[config.mk]
export PLATFORM = asap7
export DESIGN_NAME = renode_axi_lite_manager
export DESIGN_NICKNAME = d
export VERILOG_FILES = /design/src/rtl/renode_pkg.sv /design/src/rtl/renode_timeout_counter.sv /design/src/rtl/renode_axi_lite_manager.sv
export SDC_FILE = /design/constraint.sdc
export NUM_CORES = 1
export LEC_CHECK = 0
export CORE_MARGIN = 1
export CORE_UTILIZATION = 62
export CORNER = TC
export DETAILED_ROUTE_END_ITERATION = 10
export DONT_BUFFER_PORTS = 1
export GPL_TIMING_DRIVEN = 0
export PLACE_DENSITY = 0.8
export SETUP_SLACK_MARGIN = 40.0
export SYNTH_ARGS = -nofsm -noshare
export SYNTH_HDL_FRONTEND = slang
export SYNTH_SLANG_ARGS = --single-unit
[constraint.sdc]
# times in ps, capacitances in fF
create_clock -name clk -period 320 [get_ports clk]
set_input_delay 64 -clock clk [delete_from_list [all_inputs] [get_ports clk]]
set_output_delay 64 -clock clk [all_outputs]
set_load 0.5 [all_outputs]
[src/rtl/renode_pkg.sv]
// Shared types for the Renode co-simulation bus stages: access sizes, AXI responses
// and the AXI4-Lite manager state encoding, plus small lane/size helpers.
package renode_pkg;

  typedef enum logic [1:0] {
    Byte       = 2'd0,
    Word       = 2'd1,
    DoubleWord = 2'd2,
    QuadWord   = 2'd3
  } valid_bits_e;

  typedef enum logic [1:0] {
    OKAY   = 2'b00,
    EXOKAY = 2'b01,
    SLVERR = 2'b10,
    DECERR = 2'b11
  } axi_resp_e;

  typedef enum logic [2:0] {
    IDLE,
    WADDR_DATA,
    WRESP,
    RADDR,
    RDATA,
    RESPOND,
    DRAIN
  } axil_manager_state_e;

  function automatic int unsigned size_bytes(input valid_bits_e s);
    return 32'd1 << s;
  endfunction

  // Byte-lane strobe pattern for an access starting at lane 0.
  function automatic logic [7:0] lane_mask(input valid_bits_e s);
    case (s)
      Byte:       return 8'h01;
      Word:       return 8'h03;
      DoubleWord: return 8'h0F;
      default:    return 8'hFF;
    endcase
  endfunction

  function automatic logic [63:0] size_mask(input valid_bits_e s);
    case (s)
      Byte:       return 64'h0000_0000_0000_00FF;
      Word:       return 64'h0000_0000_0000_FFFF;
      DoubleWord: return 64'h0000_0000_FFFF_FFFF;
      default:    return 64'hFFFF_FFFF_FFFF_FFFF;
    endcase
  endfunction

endpackage

[src/rtl/renode_timeout_counter.sv]
// Per-access watchdog: start on request accept, clear when the access leaves the AXI
// phases. expired rises so that the forced response lands TimeoutCycles after accept.
module renode_timeout_counter #(
  parameter int TimeoutCycles = 100
) (
  input  logic clk,
  input  logic rst,
  input  logic start,
  input  logic clear,
  output logic expired
);

  localparam int CntW = (TimeoutCycles < 2) ? 1 : $clog2(TimeoutCycles + 1);
  // One cycle is consumed registering the response, so fire one count early.
  localparam logic [CntW-1:0] Limit = CntW'((TimeoutCycles > 0) ? TimeoutCycles - 1 : 0);

  logic [CntW-1:0] cnt;
  logic            running;

  assign expired = (TimeoutCycles != 0) && running && (cnt >= Limit);

  always_ff @(posedge clk) begin
    if (rst || clear) begin
      cnt     <= '0;
      running <= 1'b0;
    end else if (start) begin
      cnt     <= CntW'(1);
      running <= 1'b1;
    end else if (running && !expired) begin
      cnt <= cnt + 1'b1;
    end
  end

endmodule

[src/rtl/renode_axi_lite_manager.sv]
// Executes one Renode bus access at a time as an AXI4-Lite transaction, with a per-access
// timeout. Define RENODE_AXI_ALIGNMENT_CHECK_EN to reject accesses not aligned to their size.
module renode_axi_lite_manager
  import renode_pkg::*;
#(
  parameter int AddressWidth  = 20,
  parameter int DataWidth     = 32,
  parameter int TimeoutCycles = 100
) (
  input  logic                     clk,
  input  logic                     rst,
  input  logic                     req_valid,
  output logic                     req_ready,
  input  logic                     req_write,
  input  logic [1:0]               req_size,
  input  logic [AddressWidth-1:0]  req_address,
  input  logic [63:0]              req_wdata,
  output logic                     rsp_valid,
  output logic                     rsp_error,
  output logic [63:0]              rsp_rdata,
  output logic [AddressWidth-1:0]  m_axi_awaddr,
  output logic                     m_axi_awvalid,
  input  logic                     m_axi_awready,
  output logic [DataWidth-1:0]     m_axi_wdata,
  output logic [DataWidth/8-1:0]   m_axi_wstrb,
  output logic                     m_axi_wvalid,
  input  logic                     m_axi_wready,
  input  logic [1:0]               m_axi_bresp,
  input  logic                     m_axi_bvalid,
  output logic                     m_axi_bready,
  output logic [AddressWidth-1:0]  m_axi_araddr,
  output logic                     m_axi_arvalid,
  input  logic                     m_axi_arready,
  input  logic [DataWidth-1:0]     m_axi_rdata,
  input  logic [1:0]               m_axi_rresp,
  input  logic                     m_axi_rvalid,
  output logic                     m_axi_rready
);

  localparam int Lanes = DataWidth / 8;
  localparam int OffW  = $clog2(Lanes);

  axil_manager_state_e state, state_n;

  logic                    write_q;
  valid_bits_e             size_q;
  logic [AddressWidth-1:0] addr_q;
  logic [DataWidth-1:0]    wdata_q;
  logic                    aw_done, w_done, ar_done;
  logic                    rsp_fire, rsp_err_n;
  logic [63:0]             rsp_data_n;
  logic                    accept, illegal, expired;
  logic                    timer_start, timer_clear;
  logic [OffW-1:0]         req_off, off_q;
  logic [63:0]             rd_lane;

  assign req_off = req_address[OffW-1:0];
  assign off_q   = addr_q[OffW-1:0];
  assign accept  = req_valid && req_ready;

  // Anything that would need a second beat is rejected before touching the bus.
  always_comb begin
    illegal = (size_bytes(valid_bits_e'(req_size)) + 32'(req_off)) > 32'(Lanes);
`ifdef RENODE_AXI_ALIGNMENT_CHECK_EN
    if ((32'(req_address[2:0]) & (size_bytes(valid_bits_e'(req_size)) - 32'd1)) != 32'd0)
      illegal = 1'b1;
`endif
  end

  assign m_axi_awaddr = addr_q;
  assign m_axi_araddr = addr_q;
  assign m_axi_wdata  = wdata_q << {off_q, 3'b000};
  assign m_axi_wstrb  = Lanes'(lane_mask(size_q)) << off_q;
  assign rd_lane      = (64'(m_axi_rdata) >> {off_q, 3'b000}) & size_mask(size_q);

  assign timer_start = accept && !illegal;
  assign timer_clear = (state_n == IDLE) || (state_n == RESPOND) || (state_n == DRAIN);

  renode_timeout_counter #(.TimeoutCycles(TimeoutCycles)) u_timer (
    .clk     (clk),
    .rst     (rst),
    .start   (timer_start),
    .clear   (timer_clear),
    .expired (expired)
  );

  always_comb begin
    state_n       = state;
    req_ready     = 1'b0;
    m_axi_awvalid = 1'b0;
    m_axi_wvalid  = 1'b0;
    m_axi_bready  = 1'b0;
    m_axi_arvalid = 1'b0;
    m_axi_rready  = 1'b0;
    rsp_fire      = 1'b0;
    rsp_err_n     = 1'b0;
    rsp_data_n    = '0;
    unique case (state)
      IDLE: begin
        req_ready = 1'b1;
        if (req_valid) begin
          if (illegal) begin
            state_n   = RESPOND;
            rsp_fire  = 1'b1;
            rsp_err_n = 1'b1;
          end else begin
            state_n = req_write ? WADDR_DATA : RADDR;
          end
        end
      end
      WADDR_DATA: begin
        m_axi_awvalid = !aw_done;
        m_axi_wvalid  = !w_done;
        if (expired) begin
          state_n   = DRAIN;
          rsp_fire  = 1'b1;
          rsp_err_n = 1'b1;
        end else if ((aw_done || m_axi_awready) && (w_done || m_axi_wready)) begin
          state_n = WRESP;
        end
      end
      WRESP: begin
        m_axi_bready = 1'b1;
        // A response arriving on the expiry cycle still wins over the timeout.
        if (m_axi_bvalid) begin
          state_n   = RESPOND;
          rsp_fire  = 1'b1;
          rsp_err_n = axi_resp_e'(m_axi_bresp) != OKAY;
        end else if (expired) begin
          state_n   = DRAIN;
          rsp_fire  = 1'b1;
          rsp_err_n = 1'b1;
        end
      end
      RADDR: begin
        m_axi_arvalid = 1'b1;
        if (expired) begin
          state_n   = DRAIN;
          rsp_fire  = 1'b1;
          rsp_err_n = 1'b1;
        end else if (m_axi_arready) begin
          state_n = RDATA;
        end
      end
      RDATA: begin
        m_axi_rready = 1'b1;
        if (m_axi_rvalid) begin
          state_n    = RESPOND;
          rsp_fire   = 1'b1;
          rsp_err_n  = axi_resp_e'(m_axi_rresp) != OKAY;
          rsp_data_n = rsp_err_n ? 64'd0 : rd_lane;
        end else if (expired) begin
          state_n   = DRAIN;
          rsp_fire  = 1'b1;
          rsp_err_n = 1'b1;
        end
      end
      RESPOND: state_n = IDLE;
      DRAIN: begin
        // Valids already raised must complete; the late response is swallowed.
        if (write_q) begin
          m_axi_awvalid = !aw_done;
          m_axi_wvalid  = !w_done;
          m_axi_bready  = aw_done && w_done;
          if (m_axi_bvalid && m_axi_bready) state_n = IDLE;
        end else begin
          m_axi_arvalid = !ar_done;
          m_axi_rready  = ar_done;
          if (m_axi_rvalid && m_axi_rready) state_n = IDLE;
        end
      end
      default: state_n = IDLE;
    endcase
  end

  always_ff @(posedge clk) begin
    if (rst) begin
      state     <= IDLE;
      write_q   <= 1'b0;
      size_q    <= Byte;
      addr_q    <= '0;
      wdata_q   <= '0;
      aw_done   <= 1'b0;
      w_done    <= 1'b0;
      ar_done   <= 1'b0;
      rsp_valid <= 1'b0;
      rsp_error <= 1'b0;
      rsp_rdata <= '0;
    end else begin
      state     <= state_n;
      rsp_valid <= rsp_fire;
      rsp_error <= rsp_fire && rsp_err_n;
      rsp_rdata <= rsp_fire ? rsp_data_n : 64'd0;
      if (accept) begin
        write_q <= req_write;
        size_q  <= valid_bits_e'(req_size);
        addr_q  <= req_address;
        wdata_q <= req_wdata[DataWidth-1:0];
        aw_done <= 1'b0;
        w_done  <= 1'b0;
        ar_done <= 1'b0;
      end else begin
        aw_done <= aw_done || (m_axi_awvalid && m_axi_awready);
        w_done  <= w_done  || (m_axi_wvalid  && m_axi_wready);
        ar_done <= ar_done || (m_axi_arvalid && m_axi_arready);
      end
    end
  end

endmodule

==> results of run 1 <==
[power by group through the flow]
stage / clock network, W / logic, W / registers (W)
5_1_grt: 0.000224 / 0.000524 / 0.000475
6_report: 0.000213 / 0.000506 / 0.000473
2_1_floorplan: 0 / 0.000348 / 0.000484
4_1_cts: 0.000213 / 0.000473 / 0.000471
3_5_place_dp: 0 / 0.000398 / 0.000487
3_3_place_gp: 0 / 0.000394 / 0.000487
[state kept, by name (all words and copies together), names as in the netlist]
| register | count |
|---|---|
| w_done | 1 |
| aw_done | 1 |
| u_timer.running | 1 |
| rsp_rdata | 32 |
| write_q | 1 |
| ar_done | 1 |
| rsp_error | 1 |
| wdata_q | 32 |
| m_axi_araddr | 20 |
| state | 3 |
| size_q | 2 |
| rsp_valid | 1 |
| u_timer.cnt | 7 |
[worst min path at each step]
stage | from | end | slack [ps] | cells after the start
6_report | req_wdata[16] | wdata_q[16] | 7 | 1
5_1_grt | req_wdata[16] | wdata_q[16] | 3 | 1
4_1_cts | req_wdata[21] | wdata_q[21] | 6 | 1
3_5_place_dp | w_done | w_done | 69 | 1
3_3_place_gp | w_done | w_done | 67 | 1
2_1_floorplan | w_done | w_done | 64 | 1
[layer usage]
metal,global-route usage [%],share of wire [%],vias to the layer above
M7,0,0,-
M6,0,0,0
M5,6.59,7.6,0
M4,6.77,16,180
M3,24.9,44,683
M2,27.9,33,3378
M1,-,-,2382
[layout by cell type, fill, tap and decap left out, drive strengths merged, types with 3 or more instances in the layout]
cell,n
AND2,62
AND3,19
AND4,5
AO21,41
AO22,17
AO32,3
AOI21,5
BUF,154
DFFHQN,103
INV,89
NAND2,54
NOR2,11
NOR3,5
OA21,18
OA211,83
OAI21,4
OR2,49
OR3,12
OR4,4
TIELO,32
[cell families after synthesis]
logic type | Yosys count | synth area share [%]
buffers and inverters | 180 | 13.3
xor gates and xnor gates | 3 | 0.592
DFF | 103 | 37.0
AOI/OAI and AO/OA | 177 | 24.2
other | 1 | 0.0538
and+or+nand+nor | 222 | 24.8
[cell type report]
cell class | instances | area share, %
plain buffers | 94 | 9.52
inverters | 86 | 4.13
repair buffers | 47 | 5.03
clock buffers | 13 | 1.49
well taps | 84 | 2.56
tie cells | 32 | 1.46
flip-flops and latches | 103 | 31.4
clock inverters | 3 | 0.305
multi-input cells | 403 | 44.1
[through the flow]
step / std cells / cell area (sq um)
floorplan: 717 / 82.6
global placement: 801 / 85.1
detailed placement: 801 / 85.1
CTS: 854 / 93.4
global route: 865 / 95.6
finish: 865 / 95.6
[critical path, stage by stage (launching register included)]
cell and delay (ps):
DFFHQNx1 55, BUFx3 22, BUFx12f 20, BUFx12f 20
NAND2x2 8, OA211x2 35, AO21x1 24
[what timing repair did]
item                                   4_1_cts  5_1_grt
resized for setup                           96       29
endpoints found under the hold margin       11        0
setup endpoints to repair                  112      116
setup buffers                               23        9
pin swaps                                   15       10
cloned                                       3        2
hold buffers                                11        0
==> run_results.csv, run 1 <==
group,metric,value,unit
layout,areaGrowthSynthToFinish,17.6,%
power,p_sw_share,32.7,%
cts,path_clk_slew,31,ps
die,core_area,129,sq um
sta,setup_viol,5,
sta,drv_slew,0,
sta,min_period,321,ps
grt,grtUsageTotal,13.4,%
layout,drive_above_1_share,53.3,%
setup_path,reg2reg_depth,8,
cts,clockRootBuffer,"BUFx4",
setup_path,path_class,"reg2out",
yosys,synthTopCellsByArea,"DFFHQNx1 37%, OA211x2 12%, BUFx2 8.2%",
grt,grt_overflow_total,0,
die,die_w,13.4,um
sta,hold_ws,7.11,ps
routing,ant_nets,0,
yosys,ys_seq_elements,103,
power,pwr_density_cell,12500,nW/um^2
yosys,ys_seq_area_share,37.0,%
setup_path,cp_data_arrival_time,257,ps
die,dieArea,181,sq um
setup_path,critPathCapture,"m_axi_wdata[24]",
cts,cts_tree,"built",
yosys,synth_top_area_share,37.0,%
setup_path,cp-start-kind,"flop",
yosys,synthTopCellsByCount,"103 x DFFHQNx1, 91 x BUFx2, 86 x INVx1",
routing,m4WireLength,332,um
die,dieHeight,13.4,um
layout,multiInputGateArea,42.1,sq um
routing,wl_per_cell,2.41,um
sta,finalCritPeriodShare,100,%
sta,hold_viol,0,
layout,nets,907,
power,p_clk_share,17.9,%
sta,skew,5.23,ps
power,power_frac_comb,42.4,%
setup_path,r2r-start,"state[0]",
routing,first_iter_violations,160,
power,p_sw,0.000389,W
setup_path,worstReg2RegEnd,"u_timer.running",
grt,grt_pass1_vias,5885,
routing,drc,0,
cts,cts_buffers,9,
yosys,syn_area,81.3,sq um
run,cap_viol_max_count,0,
setup_path,crit_path_max_fanout,8,
outcome,violations,"negative setup slack",
routing,vias,6623,
yosys,synth_most_common_cell,"DFFHQNx1",
yosys,ys.flop_type,"DFFHQNx1",
grt,grt_max_degree,17,
outcome,status,"finished with violations",
yosys,syn_area_per_cell,0.118,sq um
layout,num_antenna_cells,0,
cts,max-clock-path-buffers,2,
routing,dr_wl_m3,907,um
setup_path,critPathCaptureType,"primary output",
power,leakagePower,93.3,nW
cts,cts.sinks,103,
sta,slew_headroom,75.2,%
placement,portBuffers,0,
sta,finalSetupTns,-3.04,ps
placement,gp_congestion,0.584,
sta,rsz0062_at_grt,"yes",
yosys,yosysTopAreaCell,"DFFHQNx1",
yosys,synthCells,686,
power,p_int,0.000802,W
cts,htree_levels,3,
die,initial_core_util,62.9,%
yosys,ys_warn_count,1,
power,finalPower,0.00119,W
yosys,async_reset_ff_share,0,%
layout,seq_area,30.0,sq um
power,ir_worst_vdd,0.00424,V
yosys,synth.distinct_cells,33,
layout,nFillCells,620,
placement,dpl.hpwl,1560,um
grt,grt_pass1_wl,3020,um
routing,via_per_inst,7.66,
routing,wirelength,2080,um
setup_path,critPathRequiredTime,256,ps
routing,drt-m2-wl,682,um
power,power_frac_seq,39.7,%
cts,insertion_delay,67,ps
sta,timing.fmax,3110,MHz
layout,finish.utilization,74.0,%
min_path,min_path_type,"in2reg",
routing,dr.pass1.iters,4,
die,core.rowCount,42,
placement,preCtsSetupSlack,-5.49,ps
die,top_level_ports,279,
setup_path,crit_start,"m_axi_araddr[1]",
setup_path,rrSetupSlack,-0.2,ps
sta,layout_setup_ws,-1.08,ps
sta,tightestPinTransition,79.3,ps
Note: power is estimated with default switching activity, not from simulation.
==> run 2: changes to the inputs <==
Settings changed: CORE_ASPECT_RATIO from default to 1.1.
==> run 2 against run 1 <==
The flow still finishes with violations (negative setup slack). Register-to-register slack is essentially flat. Cell count grew 0.23%. Clock power grew 24%. Worst setup slack lost 0.37 ps. Sequential share of layout area grew 0.091 points. Non-clock buffer count shrank 2. Clock-buffer cell count grew 1. Via count shrank 3.0%. Utilization shrank 0.064 points. Critical endpoint is now u_timer.running.
==> run_results.csv, run 2 (same netlist as run 1, synthesis figures left out) <==
group,metric,value,unit
outcome,status,"finished with violations",
outcome,violations,"negative setup slack",
routing,dr.pass1.iters,5,
cts,insertion_delay,68,ps
grt,grt_pass1_wl,3050,um
placement,preCtsSetupSlack,-1.23,ps
routing,wl_per_cell,2.41,um
sta,drv_slew,0,
setup_path,critPathCaptureType,"flop",
run,cap_viol_max_count,0,
cts,path_clk_slew,31,ps
setup_path,cp_data_arrival_time,387,ps
sta,finalCritPeriodShare,100,%
power,ir_worst_vdd,0.00990,V
layout,drive_above_1_share,51.6,%
cts,cts_tree,"built",
layout,post-route-cell-area,95.3,sq um
sta,rsz0062_at_grt,"yes",
setup_path,cp_cell_sequence,"AND3x4 > BUFx6f > AND2x4 > AO32x1 > OR5x1 > OR4x2 > AND4x2",
setup_path,critPathRequiredTime,385,ps
die,dieArea,181,sq um
grt,grtUsageTotal,13.5,%
setup_path,crit_path_max_fanout,8,
layout,num_antenna_cells,0,
setup_path,path_class,"reg2reg",
setup_path,max_stage_delay,75,ps
setup_path,cp-start-kind,"flop",
power,leakagePower,93.1,nW
sta,skew,5.48,ps
die,top_level_ports,279,
sta,layout_setup_ws,-1.45,ps
power,p_int,0.000842,W
layout,layout_commonest_cell,"DFFHQNx1",
power,finalPower,0.00122,W
layout,nets,905,
setup_path,slowest_stage,"DFFHQNx1",
cts,max-clock-path-buffers,2,
routing,first_iter_violations,119,
grt,grt_max_degree,17,
routing,via_per_inst,7.41,
power,power_frac_comb,40.0,%
placement,gp_congestion,0.591,
min_path,min_path_type,"in2reg",
die,initial_core_util,63.0,%
sta,min_period,321,ps
power,pwr_density_cell,12800,nW/um^2
cts,clockRootBuffer,"BUFx4",
sta,slew_headroom,75.6,%
power,p_clk_share,21.6,%
power,power_frac_seq,38.4,%
layout,finish.utilization,73.9,%
placement,dpl.hpwl,1550,um
power,p_sw_share,31.2,%
grt,grt_pass1_vias,5872,
cts,htree_levels,3,
cts,cts_buffers,9,
routing,wirelength,2090,um
layout,areaGrowthSynthToFinish,17.3,%
sta,setup_viol,9,
die,core_area,129,sq um
die,core.rowCount,44,
sta,hold_viol,0,
sta,tightestPinTransition,78.0,ps
power,p_sw,0.000382,W
sta,hold_ws,5.34,ps
placement,placed_area,85.2,sq um
die,die_w,12.9,um
routing,drc,0,
grt,grt_overflow_total,0,
sta,timing.fmax,3110,MHz
die,dieHeight,14.0,um
routing,vias,6424,
cts,cts.sinks,103,
placement,portBuffers,0,
layout,most-common-layout-cells,"103 x DFFHQNx1, 83 x OA211x2, 79 x INVx1, 78 x BUFx2, 59 x AND2x2",
routing,ant_nets,0,
-- run 2: changes by cell type in the layout (fill, tap and decap cells not counted), sizes merged --
| cell | change |
|---|---|
| BUF | -1 |
| INV | -1 |
-- run 2: critical path, delay by kind of cell (launching register included) --
| kind | cells | cell delay, ps |
|---|---|---|
| AND/OR/NAND/NOR | 5 | 189 |
| flip-flops | 1 | 75 |
| AO/OA/AOI/OAI | 1 | 34 |
| buffers and inverters | 1 | 19 |
-- run 2: area by class of cell --
cell class                      count  area [sq um]
Sequential cell                   103          30.0
Multi-Input combinational cell    403          41.5
Tap cell                           88          2.57
Buffer                             94          9.26
Clock buffer                       14          2.14
Tie cell                           32          1.40
Clock inverter                      2         0.175
Timing Repair Buffer               45          4.24
Inverter                           86          3.97
Fill cell                         676          33.6
-- run 2: what timing repair did --
action / CTS / global route
setup endpoints to repair: 116 / 124
hold endpoints to repair: 11 / 0
pin swaps: 15 / 7
hold buffers: 11 / 0
gates resized for setup: 91 / 15
gates cloned: 5 / 1
setup buffers: 27 / 2
-- run 2: layer usage --
metal,GRT usage (%),part of all wire [%],up-vias,wire (um)
M1,-,-,2378,-
M7,0,0,-,0
M4,7.32,17,177,356
M6,0,0,0,0
M3,27.0,46,675,958
M5,6.38,7.7,0,161
M2,25.5,29,3194,613
-- run 2: worst paths after layout --
kind                               start               to  slack (ps)  cells after the start
worst min-delay path                 rst          aw_done           5                      2
worst max-delay path            state[2]  u_timer.running          -1                      7
worst max register to register  state[2]  u_timer.running          -1                      7
worst min register to register    w_done           w_done          68                      1
-- run 2: through the flow --
step,instances,setup TNS [ps]
final,867,-6.47
after floorplan,717,0
after global routing,867,-133
after detailed placement,805,-3.92
after global placement,805,-4.92
after CTS,864,0
-- run 2: power groups by stage --
stage / clock, W / sequential, W / combinational (W)
final: 0.000265 / 0.000470 / 0.000490
after CTS: 0.000265 / 0.000470 / 0.000472
after global routing: 0.000276 / 0.000472 / 0.000507
after floorplan: 0 / 0.000484 / 0.000348
after global placement: 0 / 0.000487 / 0.000395
after detailed placement: 0 / 0.000487 / 0.000399
